`config.mk`:
```
export PLATFORM = asap7
export DESIGN_NAME = cdc_handshake_src
export DESIGN_NICKNAME = d
export VERILOG_FILES = /design/src/rtl/cdc_pkg.sv /design/src/rtl/cdc_synchronizer.sv /design/src/rtl/cdc_handshake_src.sv
export SDC_FILE = /design/constraint.sdc
export NUM_CORES = 1
export LEC_CHECK = 0
export BUFFER_PORTS_ARGS = -buffer_cell BUFx4_ASAP7_75t_R
export CORE_ASPECT_RATIO = 1.1
export CORE_MARGIN = 0.75
export CORE_UTILIZATION = 42
export CORNER = BC
export DETAILED_ROUTE_END_ITERATION = 8
export PLACE_DENSITY_LB_ADDON = 0.1
export SLEW_MARGIN = 20
export SYNTH_ARGS = -nofsm -noshare
export SYNTH_HDL_FRONTEND = slang
export SYNTH_SLANG_ARGS = --single-unit
```
`constraint.sdc`:
```
# times in ps, capacitances in fF
create_clock -name clk_src -period 140 [get_ports clk_src]
set_clock_uncertainty 5 [all_clocks]
set_input_delay 42 -clock clk_src [delete_from_list [all_inputs] [get_ports clk_src]]
set_output_delay 42 -clock clk_src [all_outputs]
set_load 5 [all_outputs]
```
`src/rtl/cdc_pkg.sv`:
```
// rtl/cdc_pkg.sv - shared constants and state encoding for the CDC handshake blocks
package cdc_pkg;

   typedef enum logic {
      IDLE     = 1'b0,
      WAIT_ACK = 1'b1
   } hs_state_e;

   localparam int CDC_MIN_STAGES      = 2;
   localparam int CDC_DEFAULT_TIMEOUT = 1024;

endpackage

```
`src/rtl/cdc_synchronizer.sv`:
```
// rtl/cdc_synchronizer.sv - single-bit multi-flop synchronizer with configurable reset value
module cdc_synchronizer
   import cdc_pkg::*;
#(
   parameter int   NUM_STAGES = 2,
   parameter logic INIT_VALUE = 1'b0
) (
   input  logic clk,
   input  logic rst_n,
   input  logic d,
   output logic q
);

   // Depth below the metastability minimum is silently raised to it.
   localparam int STAGES = (NUM_STAGES < CDC_MIN_STAGES) ? CDC_MIN_STAGES : NUM_STAGES;

   logic [STAGES-1:0] chain;

   always_ff @(posedge clk or negedge rst_n) begin
      if (!rst_n) begin
         chain <= {STAGES{INIT_VALUE}};
      end else begin
         chain <= {chain[STAGES-2:0], d};
      end
   end

   assign q = chain[STAGES-1];

endmodule

```
`src/rtl/cdc_handshake_src.sv`:
```
// rtl/cdc_handshake_src.sv - source half of a two-phase req/ack multi-bit crossing
// Optional ack-wait watchdog enabled by defining CDC_HS_TIMEOUT_EN.
module cdc_handshake_src
   import cdc_pkg::*;
#(
   parameter int DATA_WIDTH     = 8,
   parameter int NUM_STAGES     = 2,
   parameter int TIMEOUT_CYCLES = CDC_DEFAULT_TIMEOUT
) (
   input  logic                  clk_src,
   input  logic                  rst_src_n,
   input  logic                  in_valid,
   input  logic [DATA_WIDTH-1:0] in_data,
   output logic                  in_ready,
   output logic [DATA_WIDTH-1:0] bus_data,
   output logic                  bus_req,
   input  logic                  ack_toggle,
   output logic                  done,
   output logic                  timeout_err
);

   hs_state_e state;
   hs_state_e state_next;
   logic      ack_s;
   logic      ack_match;
   logic      accept;
   logic      finish;

   cdc_synchronizer #(
      .NUM_STAGES (NUM_STAGES),
      .INIT_VALUE (1'b0)
   ) u_ack_sync (
      .clk   (clk_src),
      .rst_n (rst_src_n),
      .d     (ack_toggle),
      .q     (ack_s)
   );

   // Gating on ack_match keeps a spurious or stale ack toggle from letting a word in.
   assign ack_match = (ack_s == bus_req);
   assign in_ready  = (state == IDLE) && ack_match;

   always_comb begin
      state_next = state;
      accept     = 1'b0;
      finish     = 1'b0;
      case (state)
         IDLE: begin
            if (in_valid && in_ready) begin
               accept     = 1'b1;
               state_next = WAIT_ACK;
            end
         end
         WAIT_ACK: begin
            if (ack_match) begin
               finish     = 1'b1;
               state_next = IDLE;
            end
         end
         default: state_next = IDLE;
      endcase
   end

   always_ff @(posedge clk_src or negedge rst_src_n) begin
      if (!rst_src_n) begin
         state    <= IDLE;
         bus_req  <= 1'b0;
         bus_data <= '0;
         done     <= 1'b0;
      end else begin
         state <= state_next;
         done  <= finish;
         if (accept) begin
            bus_data <= in_data;
            bus_req  <= ~bus_req;
         end
      end
   end

`ifdef CDC_HS_TIMEOUT_EN
   localparam int CNT_W = $clog2(TIMEOUT_CYCLES + 1);

   logic [CNT_W-1:0] wait_cnt;

   // Watchdog only flags; the transfer keeps waiting for its ack.
   always_ff @(posedge clk_src or negedge rst_src_n) begin
      if (!rst_src_n) begin
         wait_cnt    <= '0;
         timeout_err <= 1'b0;
      end else if (accept) begin
         wait_cnt <= '0;
      end else if ((state == WAIT_ACK) && (wait_cnt != CNT_W'(TIMEOUT_CYCLES))) begin
         wait_cnt <= wait_cnt + 1'b1;
         if (wait_cnt == CNT_W'(TIMEOUT_CYCLES - 1)) begin
            timeout_err <= 1'b1;
         end
      end
   end
`else
   assign timeout_err = 1'b0;
`endif

endmodule

```
==> results of run 1 <==
cell usage after synthesis:
| master | n |
|---|---|
| AND2x2 | 2 |
| AND2x4 | 1 |
| AND3x1 | 6 |
| AO21x1 | 2 |
| AO21x2 | 6 |
| BUFx2 | 1 |
| BUFx6f | 2 |
| DFFASRHQNx1 | 13 |
| INVx1 | 13 |
| NAND2x1 | 1 |
| NAND2x2 | 1 |
| OA21x2 | 3 |
| OAI21x1 | 1 |
| TIEHIx1 | 1 |
| TIELOx1 | 1 |
| XNOR2x1 | 1 |
final timing paths:
kind                                  endpoint  depth (start not counted)                 from
setup / recovery                      in_ready                          3  u_ack_sync.chain[1]
hold / removal                         bus_req                          1            rst_src_n
setup reg to reg                   bus_data[6]                          4  u_ack_sync.chain[1]
hold reg to reg            u_ack_sync.chain[1]                          1  u_ack_sync.chain[0]
max in group asynchronous          bus_data[0]                          1            rst_src_n
min in group clk_src       u_ack_sync.chain[0]                          1           ack_toggle
metal layers:
| layer | vias up | global-route usage [%] | routed length, um |
|---|---|---|---|
| M1 | 235 | - | - |
| M2 | 317 | 10.8 | 52 |
| M3 | 35 | 13.4 | 82 |
| M4 | 20 | 2.01 | 10 |
| M5 | 0 | 3.19 | 9 |
| M6 | 0 | 0 | 0 |
| M7 | - | 0 | 0 |
worst max-delay path: cells and delay by family (launching register included):
| family | cells | cell delay [ps] |
|---|---|---|
| and+or+nand+nor | 1 | 16 |
| xor gates and xnor gates | 1 | 22 |
| buffers and inverters | 1 | 13 |
| DFF | 1 | 49 |
timing repair:
action / in CTS / in global routing
setup buffers: 3 / 2
pin swaps: 2 / 1
setup endpoints to repair: 20 / 20
gates cloned: 1 / 0
resized for setup: 23 / 4
report_power, final:
| part | internal [W] | total (W) | leakage, nW | switching (W) |
|---|---|---|---|---|
| Clock | 0.0000380 | 0.0000828 | 0.174 | 0.0000448 |
| Sequential | 0.000212 | 0.000243 | 1.51 | 0.0000312 |
| Combinational | 0.000275 | 0.000515 | 5.23 | 0.000240 |
| Total | 0.000525 | 0.000841 | 6.91 | 0.000316 |
metrics by stage:
stage          util (%)  instance area (um2)  worst slack (ps)
2_1_floorplan         -                 9.00             -11.8
3_3_place_gp       62.3                 12.0             -9.01
6_report           69.6                 13.5             -38.4
4_1_cts            68.4                 13.2             -39.5
3_5_place_dp       62.3                 12.0             -11.2
5_1_grt            69.6                 13.5             -43.0
logic make-up after synthesis:
kind of cell / after synthesis
buf+inv: 16
flops: 13
compound gates: 12
simple gates: 11
other cells: 2
xor+xnor: 1
layout make-up:
type,instances,area (um2)
fillers,113,5.88
flip-flops and latches,13,4.93
repair buffers,29,3.34
multi-input cells,25,2.67
well taps,34,0.991
inverters,13,0.627
tie cells,14,0.612
clock buffers,4,0.292
state kept, by name (all words and copies together), names as in the netlist:
register,cells
bus_data,8
u_ack_sync.chain,2
bus_req,1
done,1
state,1
==> impl_metrics.tcl, run 1 <==
set metrics [dict create \
    syn_avg_cell_area_um2 0.153 \
    synth_area_leaders "DFFASRHQNx1 (59%), AO21x2 (7.3%), INVx1 (6.8%), AND3x1 (6.2%), OA21x2 (3.6%)" \
    first_pass_iters 2 \
    maxSlewViolCount 0 \
    vias 607 \
    pin_count 24 \
    port_buffers 22 \
    drc 0 \
    stdcell_count 132 \
    setup_tns_ps -183 \
    drv_cap 0 \
    hold_violations 0 \
    die_area_um2 35.7 \
    path_cells "XNOR2x1 > AND2x4 > BUFx6f" \
    synth_fa_ha_area_share_pct 0 \
    drtIter0Drc 21 \
    htreeDepth 1 \
    chipHeight_um 6.19 \
    violations "setup timing" \
    wirelength_um 154 \
    grt_max_degree 14 \
    cts_tree "done" \
    ys_seq_area_share_pct 58.6 \
    antenna_cells 0 \
    track_usage_pct 5.98 \
    synth_compound_area_share_pct 14.4 \
    netlist.area_leader.share_pct 58.6 \
    power_density_nw_per_um2 62500 \
    synth_comb_area_leader "compound AO/OA/AOI/OAI gates" \
    ys_types 16 \
    rows 17 \
    dpl.hpwl_um 110 \
    synth-seq-cells 13 \
    final_cell_mix "DFFASRHQNx1 (13), TIEHIx1 (13), BUFx4 (11), BUFx6f (11), INVx1 (9)" \
    hold_buffers 0 \
    overflow 0 \
    layout-drive-gt1-share_pct 52.0 \
    tightestPinTransition_ps 39.5 \
    p_leak_nw 6.91 \
    arrival_ps 131 \
    dieWidth_um 5.77 \
    syn_to_final_growth_pct 60.0 \
    worst_slack_ps -38.4 \
    clockBufferDepth 2 \
    total_power_w 0.000841 \
    place_congestion 0.492 \
    rsz0062_at_grt "yes" \
    start_util_pct 43.5 \
    peakVddDrop_mv 18.3 \
    period_share_pct 127 \
    synth-simple-area-share_pct 12.8 \
    cts_buffers 3 \
    setup_viol 20 \
    critPathMaxStageDelay_ps 49 \
    slew_headroom_pct 87.7 \
    ant_nets 0 \
    cp-start-kind "flip-flop" \
    clock-sinks 13 \
    coreArea_um2 19.3 \
    grt_pass1_vias 681 \
    cp_slowest_cell "DFFASRHQNx1" \
    min_period_ps 178 \
    critPathCaptureType "output pin" \
    vias_per_cell 4.60 \
    wire_per_inst_um 1.17 \
    cts.clk_slew.worst_paths_ps 17 \
    syn_area_um2 8.41 \
    synthXorXnorAreaFrac_pct 2.08 \
    cts-root-buf "BUFx2" \
    holdWs_ps 5.00 \
    required_ps 93 \
    grt_pass1_wl_um 263 \
    nets 111 \
    max_freq_mhz 5610 \
    rrSetupSlack_ps -10 \
    hold_class "primary input to async pin" \
    cp_max_fo 2 \
    worstSkewPairLatency_ps 30 \
    yosys.area.top_type "DFFASRHQNx1" \
    ys_warn_count 1 \
    crit_type "flip-flop to output pin" \
    status "complete, but fails checks" \
    dpl.cell_count 122 \
    syn_inst 55 \
]
Power figures use the tool's default switching activity.
==> inputs of run 2 (changes only) <==
ABC_AREA = 1   (was not set)
CELL_PAD_IN_SITES_DETAIL_PLACEMENT = 1   (was not set)
CELL_PAD_IN_SITES_GLOBAL_PLACEMENT = 2   (was not set)
CORE_UTILIZATION = 29   (was 42)
==> run 2 against run 1 <==
Largest power group unchanged. Synthesized cell count is 20% higher. Cell count is 29% higher. Sequential power hardly changed. Sequential share of layout area is 7.8 points lower. Worst hold slack better by 0.50 ps. Critical path depth stayed put. The run still ends with setup timing unresolved. Non-clock buffer count is 17 higher. Clock-buffer cell count stayed put.
==> impl_metrics.tcl, run 2 <==
set metrics [dict create \
    cts.clk_slew.worst_paths_ps 18 \
    yosysMostFrequentCell "INVx1" \
    use_m3_pct 10.1 \
    async_flop_share_pct 100 \
    grt_max_degree 14 \
    syn_to_final_growth_pct 70.7 \
    synth_area_leaders "DFFASRHQNx1 (49%), NAND3x1 (13%), OAI21x1 (10%), NAND2x1 (7.9%), INVx1 (6.1%)" \
    slew_headroom_pct 90.8 \
    pin_count 24 \
    p_comb_share_pct 69.5 \
    rsz0062_at_grt "yes" \
    dieWidth_um 7.10 \
    p_sw_share_pct 42.1 \
    vias_per_cell 4.54 \
    synth-seq-cells 13 \
    wire_per_inst_um 1.24 \
    detailedPlace.worstSlack_ps -14.1 \
    layout-drive-gt1-share_pct 50.8 \
    internal_power_w 0.000624 \
    grt_pass1_wl_um 353 \
    cp-start-kind "flip-flop" \
    final_cell_mix "BUFx3 (22), DFFASRHQNx1 (13), TIEHIx1 (13)" \
    synth_comb_area_leader "simple AND/OR/NAND/NOR gates" \
    finalInstanceArea_um2 17.1 \
    drtIter0Drc 4 \
    drc 0 \
    ant_nets 0 \
    p_leak_nw 8.82 \
    dpl.hpwl_um 147 \
    rows 22 \
    coreArea_um2 33.0 \
    setup_tns_ps -370 \
    ys_top_cells_by_count "INVx1 (14), DFFASRHQNx1 (13), NAND2x1 (9), OAI21x1 (9), NAND3x1 (8)" \
    synth_ff_type "DFFASRHQNx1" \
    synth_fa_ha_area_share_pct 0 \
    cts-root-buf "BUFx2" \
    critPathCaptureType "output pin" \
    violations "setup timing" \
    htreeDepth 1 \
    globalRoute.busiestLayer "M2" \
    setup_viol 21 \
    gr-usage-m4_pct 2.33 \
    wirelength_um 210 \
    ys_types 16 \
    clock-sinks 13 \
    peakVddDrop_mv 27.9 \
    grt_pass1_vias 825 \
    yosys.area.top_type "DFFASRHQNx1" \
    power_frac_seq_pct 22.7 \
    stdcell_count 170 \
    cts_buffers 3 \
    synth-simple-area-share_pct 26.5 \
    syn_inst 66 \
    syn_area_um2 10.0 \
    arrival_ps 133 \
    netlist.area_leader.share_pct 49.3 \
    required_ps 93 \
    clockBufferDepth 2 \
    worstSkewPairLatency_ps 31 \
    synth_compound_area_share_pct 11.4 \
    maxSlewViolCount 0 \
    min_period_ps 180 \
    syn_avg_cell_area_um2 0.152 \
    p_sw_w 0.000454 \
    hold_class "primary input to async pin" \
    period_share_pct 129 \
    tightestPinTransition_ps 29.4 \
    power_density_nw_per_um2 63200 \
    total_power_w 0.00108 \
    max_freq_mhz 5550 \
    cp_max_fo 2 \
    place_area_um2 14.6 \
    crit_type "flip-flop to output pin" \
    layout_commonest_cell "BUFx3" \
    regMostFlops "bus_data" \
    chipHeight_um 7.66 \
    cts_tree "done" \
    rrSetupSlack_ps -27 \
    start_util_pct 30.3 \
    dpl.cell_count 150 \
    worst_slack_ps -40.3 \
    place_congestion 0.488 \
    antenna_cells 0 \
    drv_cap 0 \
    top_regs "bus_data x8, u_ack_sync.chain x2" \
    m2_usage_pct 11.0 \
    first_pass_iters 2 \
    hold_violations 0 \
    largest_reg_flops 8 \
    ys_warn_count 1 \
    track_usage_pct 5.29 \
    ys_seq_area_share_pct 49.3 \
    nets 139 \
    port_buffers 22 \
    clockPowerShare_pct 7.8 \
    synthXorXnorAreaFrac_pct 3.35 \
    vias 772 \
    status "complete, but fails checks" \
    overflow 0 \
    die_area_um2 54.4 \
]
==> run 2: cell count changes in the layout (fill, tap and decap cells not counted), sizes merged, moves of 3 or more <==
cell,change
AND2,-3
AND3,-6
AO21,-7
BUF,+17
NAND2,+8
NAND3,+8
NOR2,+3
OA21,-3
OAI21,+8
==> run 2: path summary, 6_finish.rpt <==
check                                     from  depth (start not counted)                   to
max                        u_ack_sync.chain[1]                          3             in_ready
min                                  rst_src_n                          1                state
max reg2reg                            bus_req                          6          bus_data[0]
min reg2reg                u_ack_sync.chain[0]                          1  u_ack_sync.chain[1]
max in group asynchronous            rst_src_n                          1          bus_data[3]
min in group clk_src                ack_toggle                          1  u_ack_sync.chain[0]
==> run 2: cell type report <==
| cell class | instances | area (um2) |
|---|---|---|
| fillers | 246 | 16.0 |
| flip-flops and latches | 13 | 4.93 |
| repair buffers | 46 | 4.91 |
| multi-input cells | 35 | 4.27 |
| well taps | 44 | 1.28 |
| inverters | 14 | 0.773 |
| tie cells | 14 | 0.612 |
| clock buffers | 4 | 0.292 |
==> run 2: logic make-up after synthesis <==
logic type / Yosys count
compound gates: 10
xor+xnor: 2
other cells: 2
simple gates: 22
buf+inv: 17
flops: 13
==> run 2: stage by stage <==
step | util, % | hold WS, ps
global placement | 44.2 | 26.7
global route | 51.7 | 4.59
CTS | 49.8 | 5.23
floorplan | - | 20.1
finish | 51.7 | 5.50
detailed placement | 44.2 | 27.0
==> run 2: what timing repair did <==
item	CTS	global route
setup endpoints to repair	21	21
hold buffers	0	0
hold endpoints to repair	0	0
gates resized for setup	27	10
setup buffers	10	5
cloned	1	0
pin swaps	21	4
==> run 2: routing by layer <==
metal / wire [um] / vias up
M1: - / 304
M2: 81 / 413
M3: 102 / 39
M4: 15 / 16
M5: 10 / 0
M6: 0 / 0
M7: 0 / -
==> run 2: power groups by stage <==
| stage | clock network, W | logic, W | registers (W) |
|---|---|---|---|
| detailed placement | 0 | 0.000551 | 0.000242 |
| finish | 0.0000845 | 0.000749 | 0.000244 |
| global placement | 0 | 0.000549 | 0.000241 |
| floorplan | 0 | 0.000365 | 0.000239 |
| CTS | 0.0000873 | 0.000702 | 0.000237 |
| global route | 0.0000914 | 0.000780 | 0.000248 |
==> run 2: worst max-delay path, stage by stage (launching register included) <==
cell and delay, ps:
DFFASRHQNx1 49, XOR2x1 26, NOR2x2 11, BUFx6f 15
==> inputs of run 3 (changes only) <==
CORE_MARGIN = 2   (was 0.75)
RECOVER_POWER = 25   (was not set)
==> run 3 against run 2 <==
The flow still finishes with violations (setup timing). First-iteration DRC count increased to 2.5 times the previous value. Critical path depth unchanged. Cell count stayed put. Combinational power fell by 0.7%. Critical path type unchanged. Critical endpoint unchanged. Highest routed layer unchanged.
==> impl_metrics.tcl, run 3 (synthesis results as in run 2) <==
set metrics [dict create \
    m2_length_um 96 \
    layout-drive-gt1-share_pct 49.2 \
    largest_reg_flops 8 \
    ant_nets 0 \
    path_cells "XOR2x1 > NOR2x2 > BUFx6f" \
    crit_type "flip-flop to output pin" \
    wirelength_um 243 \
    nFillCells 252 \
    cts.clk_slew.worst_paths_ps 19 \
    max_freq_mhz 5580 \
    syn_to_final_growth_pct 70.3 \
    coreArea_um2 32.7 \
    dieWidth_um 9.60 \
    period_share_pct 128 \
    rows 22 \
    grt_pass1_wl_um 387 \
    power_density_nw_per_um2 62900 \
    overflow 0 \
    dpl.hpwl_um 179 \
    htreeDepth 1 \
    stdcell_count 170 \
    status "complete, but fails checks" \
    clockBufferDepth 2 \
    vias_per_cell 4.56 \
    start_util_pct 30.6 \
    tightestPinTransition_ps 42.9 \
    p_comb_share_pct 69.5 \
    setup_tns_ps -368 \
    cp_slowest_cell "DFFASRHQNx1" \
    wire_per_inst_um 1.43 \
    p_sw_share_pct 42.3 \
    cp-start-kind "flip-flop" \
    slew_headroom_pct 86.6 \
    required_ps 93 \
    peakVddDrop_mv 25.2 \
    p_sw_w 0.000453 \
    critPathCaptureType "output pin" \
    drc 0 \
    grt_pass1_vias 761 \
    cts_buffers 3 \
    violations "setup timing" \
    nets 139 \
    cts-root-buf "BUFx2" \
    drv_cap 0 \
    grt_max_degree 14 \
    min_period_ps 179 \
    pin_count 24 \
    m4_length_um 23 \
    layout_commonest_cell "BUFx3" \
    p_leak_nw 8.78 \
    first_pass_iters 2 \
    hold_violations 0 \
    worstSkewPairLatency_ps 31 \
    internal_power_w 0.000619 \
    setup_viol 21 \
    cp_max_fo 2 \
    seqCellArea_um2 4.93 \
    port_buffers 22 \
    clock-sinks 13 \
    hold_class "primary input to async pin" \
    cts_tree "done" \
    regMostFlops "bus_data" \
    track_usage_pct 3.24 \
    arrival_ps 132 \
    power_frac_seq_pct 22.5 \
    die_area_um2 97.5 \
    maxSlewViolCount 0 \
    vias 776 \
    wl_m3_um 110 \
    chipHeight_um 10.2 \
    place_congestion 0.494 \
    clockPowerShare_pct 8.0 \
    multiInputGateArea_um2 4.27 \
    dpl.cell_count 149 \
    antenna_cells 0 \
    worst_slack_ps -39.1 \
    drtIter0Drc 10 \
    critPathMaxStageDelay_ps 49 \
    top_regs "bus_data x8, u_ack_sync.chain x2" \
    rsz0062_at_grt "yes" \
    routed.top_layer "M5" \
    final_cell_mix "BUFx3 (22), DFFASRHQNx1 (13), TIEHIx1 (13), BUFx6f (13), BUFx4 (10)" \
]
==> run 3: changes by cell type in the layout (fill, tap and decap cells not counted) <==
cell / delta
BUFx2: +1
BUFx4: -1
BUFx4f: -1
BUFx6f: +1
INVx1: +2
INVx2: -2
INVx3: +1
INVx4: -1
==> run 3: final cells by class <==
cell class,count,share of cell area [%]
flip-flops and latches,13,28.9
repair buffers,46,28.9
multi-input cells,35,25.1
well taps,44,7.53
inverters,14,4.28
tie cells,14,3.60
clock buffers,4,1.71
==> run 3: power by group through the flow <==
stage / Sequential, W / Clock, W / Combinational (W)
5_1_grt: 0.000244 / 0.0000905 / 0.000777
6_report: 0.000241 / 0.0000857 / 0.000744
3_3_place_gp: 0.000242 / 0 / 0.000544
2_1_floorplan: 0.000239 / 0 / 0.000365
4_1_cts: 0.000236 / 0.0000856 / 0.000718
3_5_place_dp: 0.000243 / 0 / 0.000546
==> run 3: critical path: cells and delay by family, from the launching register on <==
| kind | cells | cell delay [ps] |
|---|---|---|
| xor+xnor | 1 | 26 |
| buf+inv | 1 | 15 |
| flops | 1 | 49 |
| simple gates | 1 | 11 |
==> run 3: per-layer routing <==
metal,vias up,track usage [%]
M7,-,0
M6,0,0
M2,430,6.53
M5,0,1.45
M3,32,5.86
M4,11,2.12
M1,303,-
==> run 3: per-stage QoR <==
step                total power [W]  setup WS (ps)  hold WS (ps)  util (%)  cell area (um2)
floorplan                  0.000604          -12.4          20.1         -             10.5
global placement           0.000785          -16.9          26.5      44.5             14.6
detailed placement         0.000789          -17.9          27.6      44.5             14.6
CTS                         0.00104          -39.3          5.45      50.8             16.6
global route                0.00111          -43.6          6.75      52.0             17.0
finish                      0.00107          -39.1          7.52      52.0             17.0
==> run 3: timing repair <==
action,CTS,global route
gates cloned,1,0
pin swaps,21,2
setup buffers,12,4
endpoints found under the setup margin,21,21
hold buffers,0,0
gates resized for setup,26,6
==> run 3: path summary, 6_finish.rpt <==
check,to,slack (ps),cells after the start,start
worst max-delay path,in_ready,-39,3,u_ack_sync.chain[1]
worst min-delay path,done,8,1,rst_src_n
worst max register to register,bus_data[7],-28,6,bus_req
worst min register to register,u_ack_sync.chain[1],27,1,u_ack_sync.chain[0]
max in group asynchronous,bus_data[7],112,1,rst_src_n
min in group clk_src,u_ack_sync.chain[0],8,1,ack_toggle
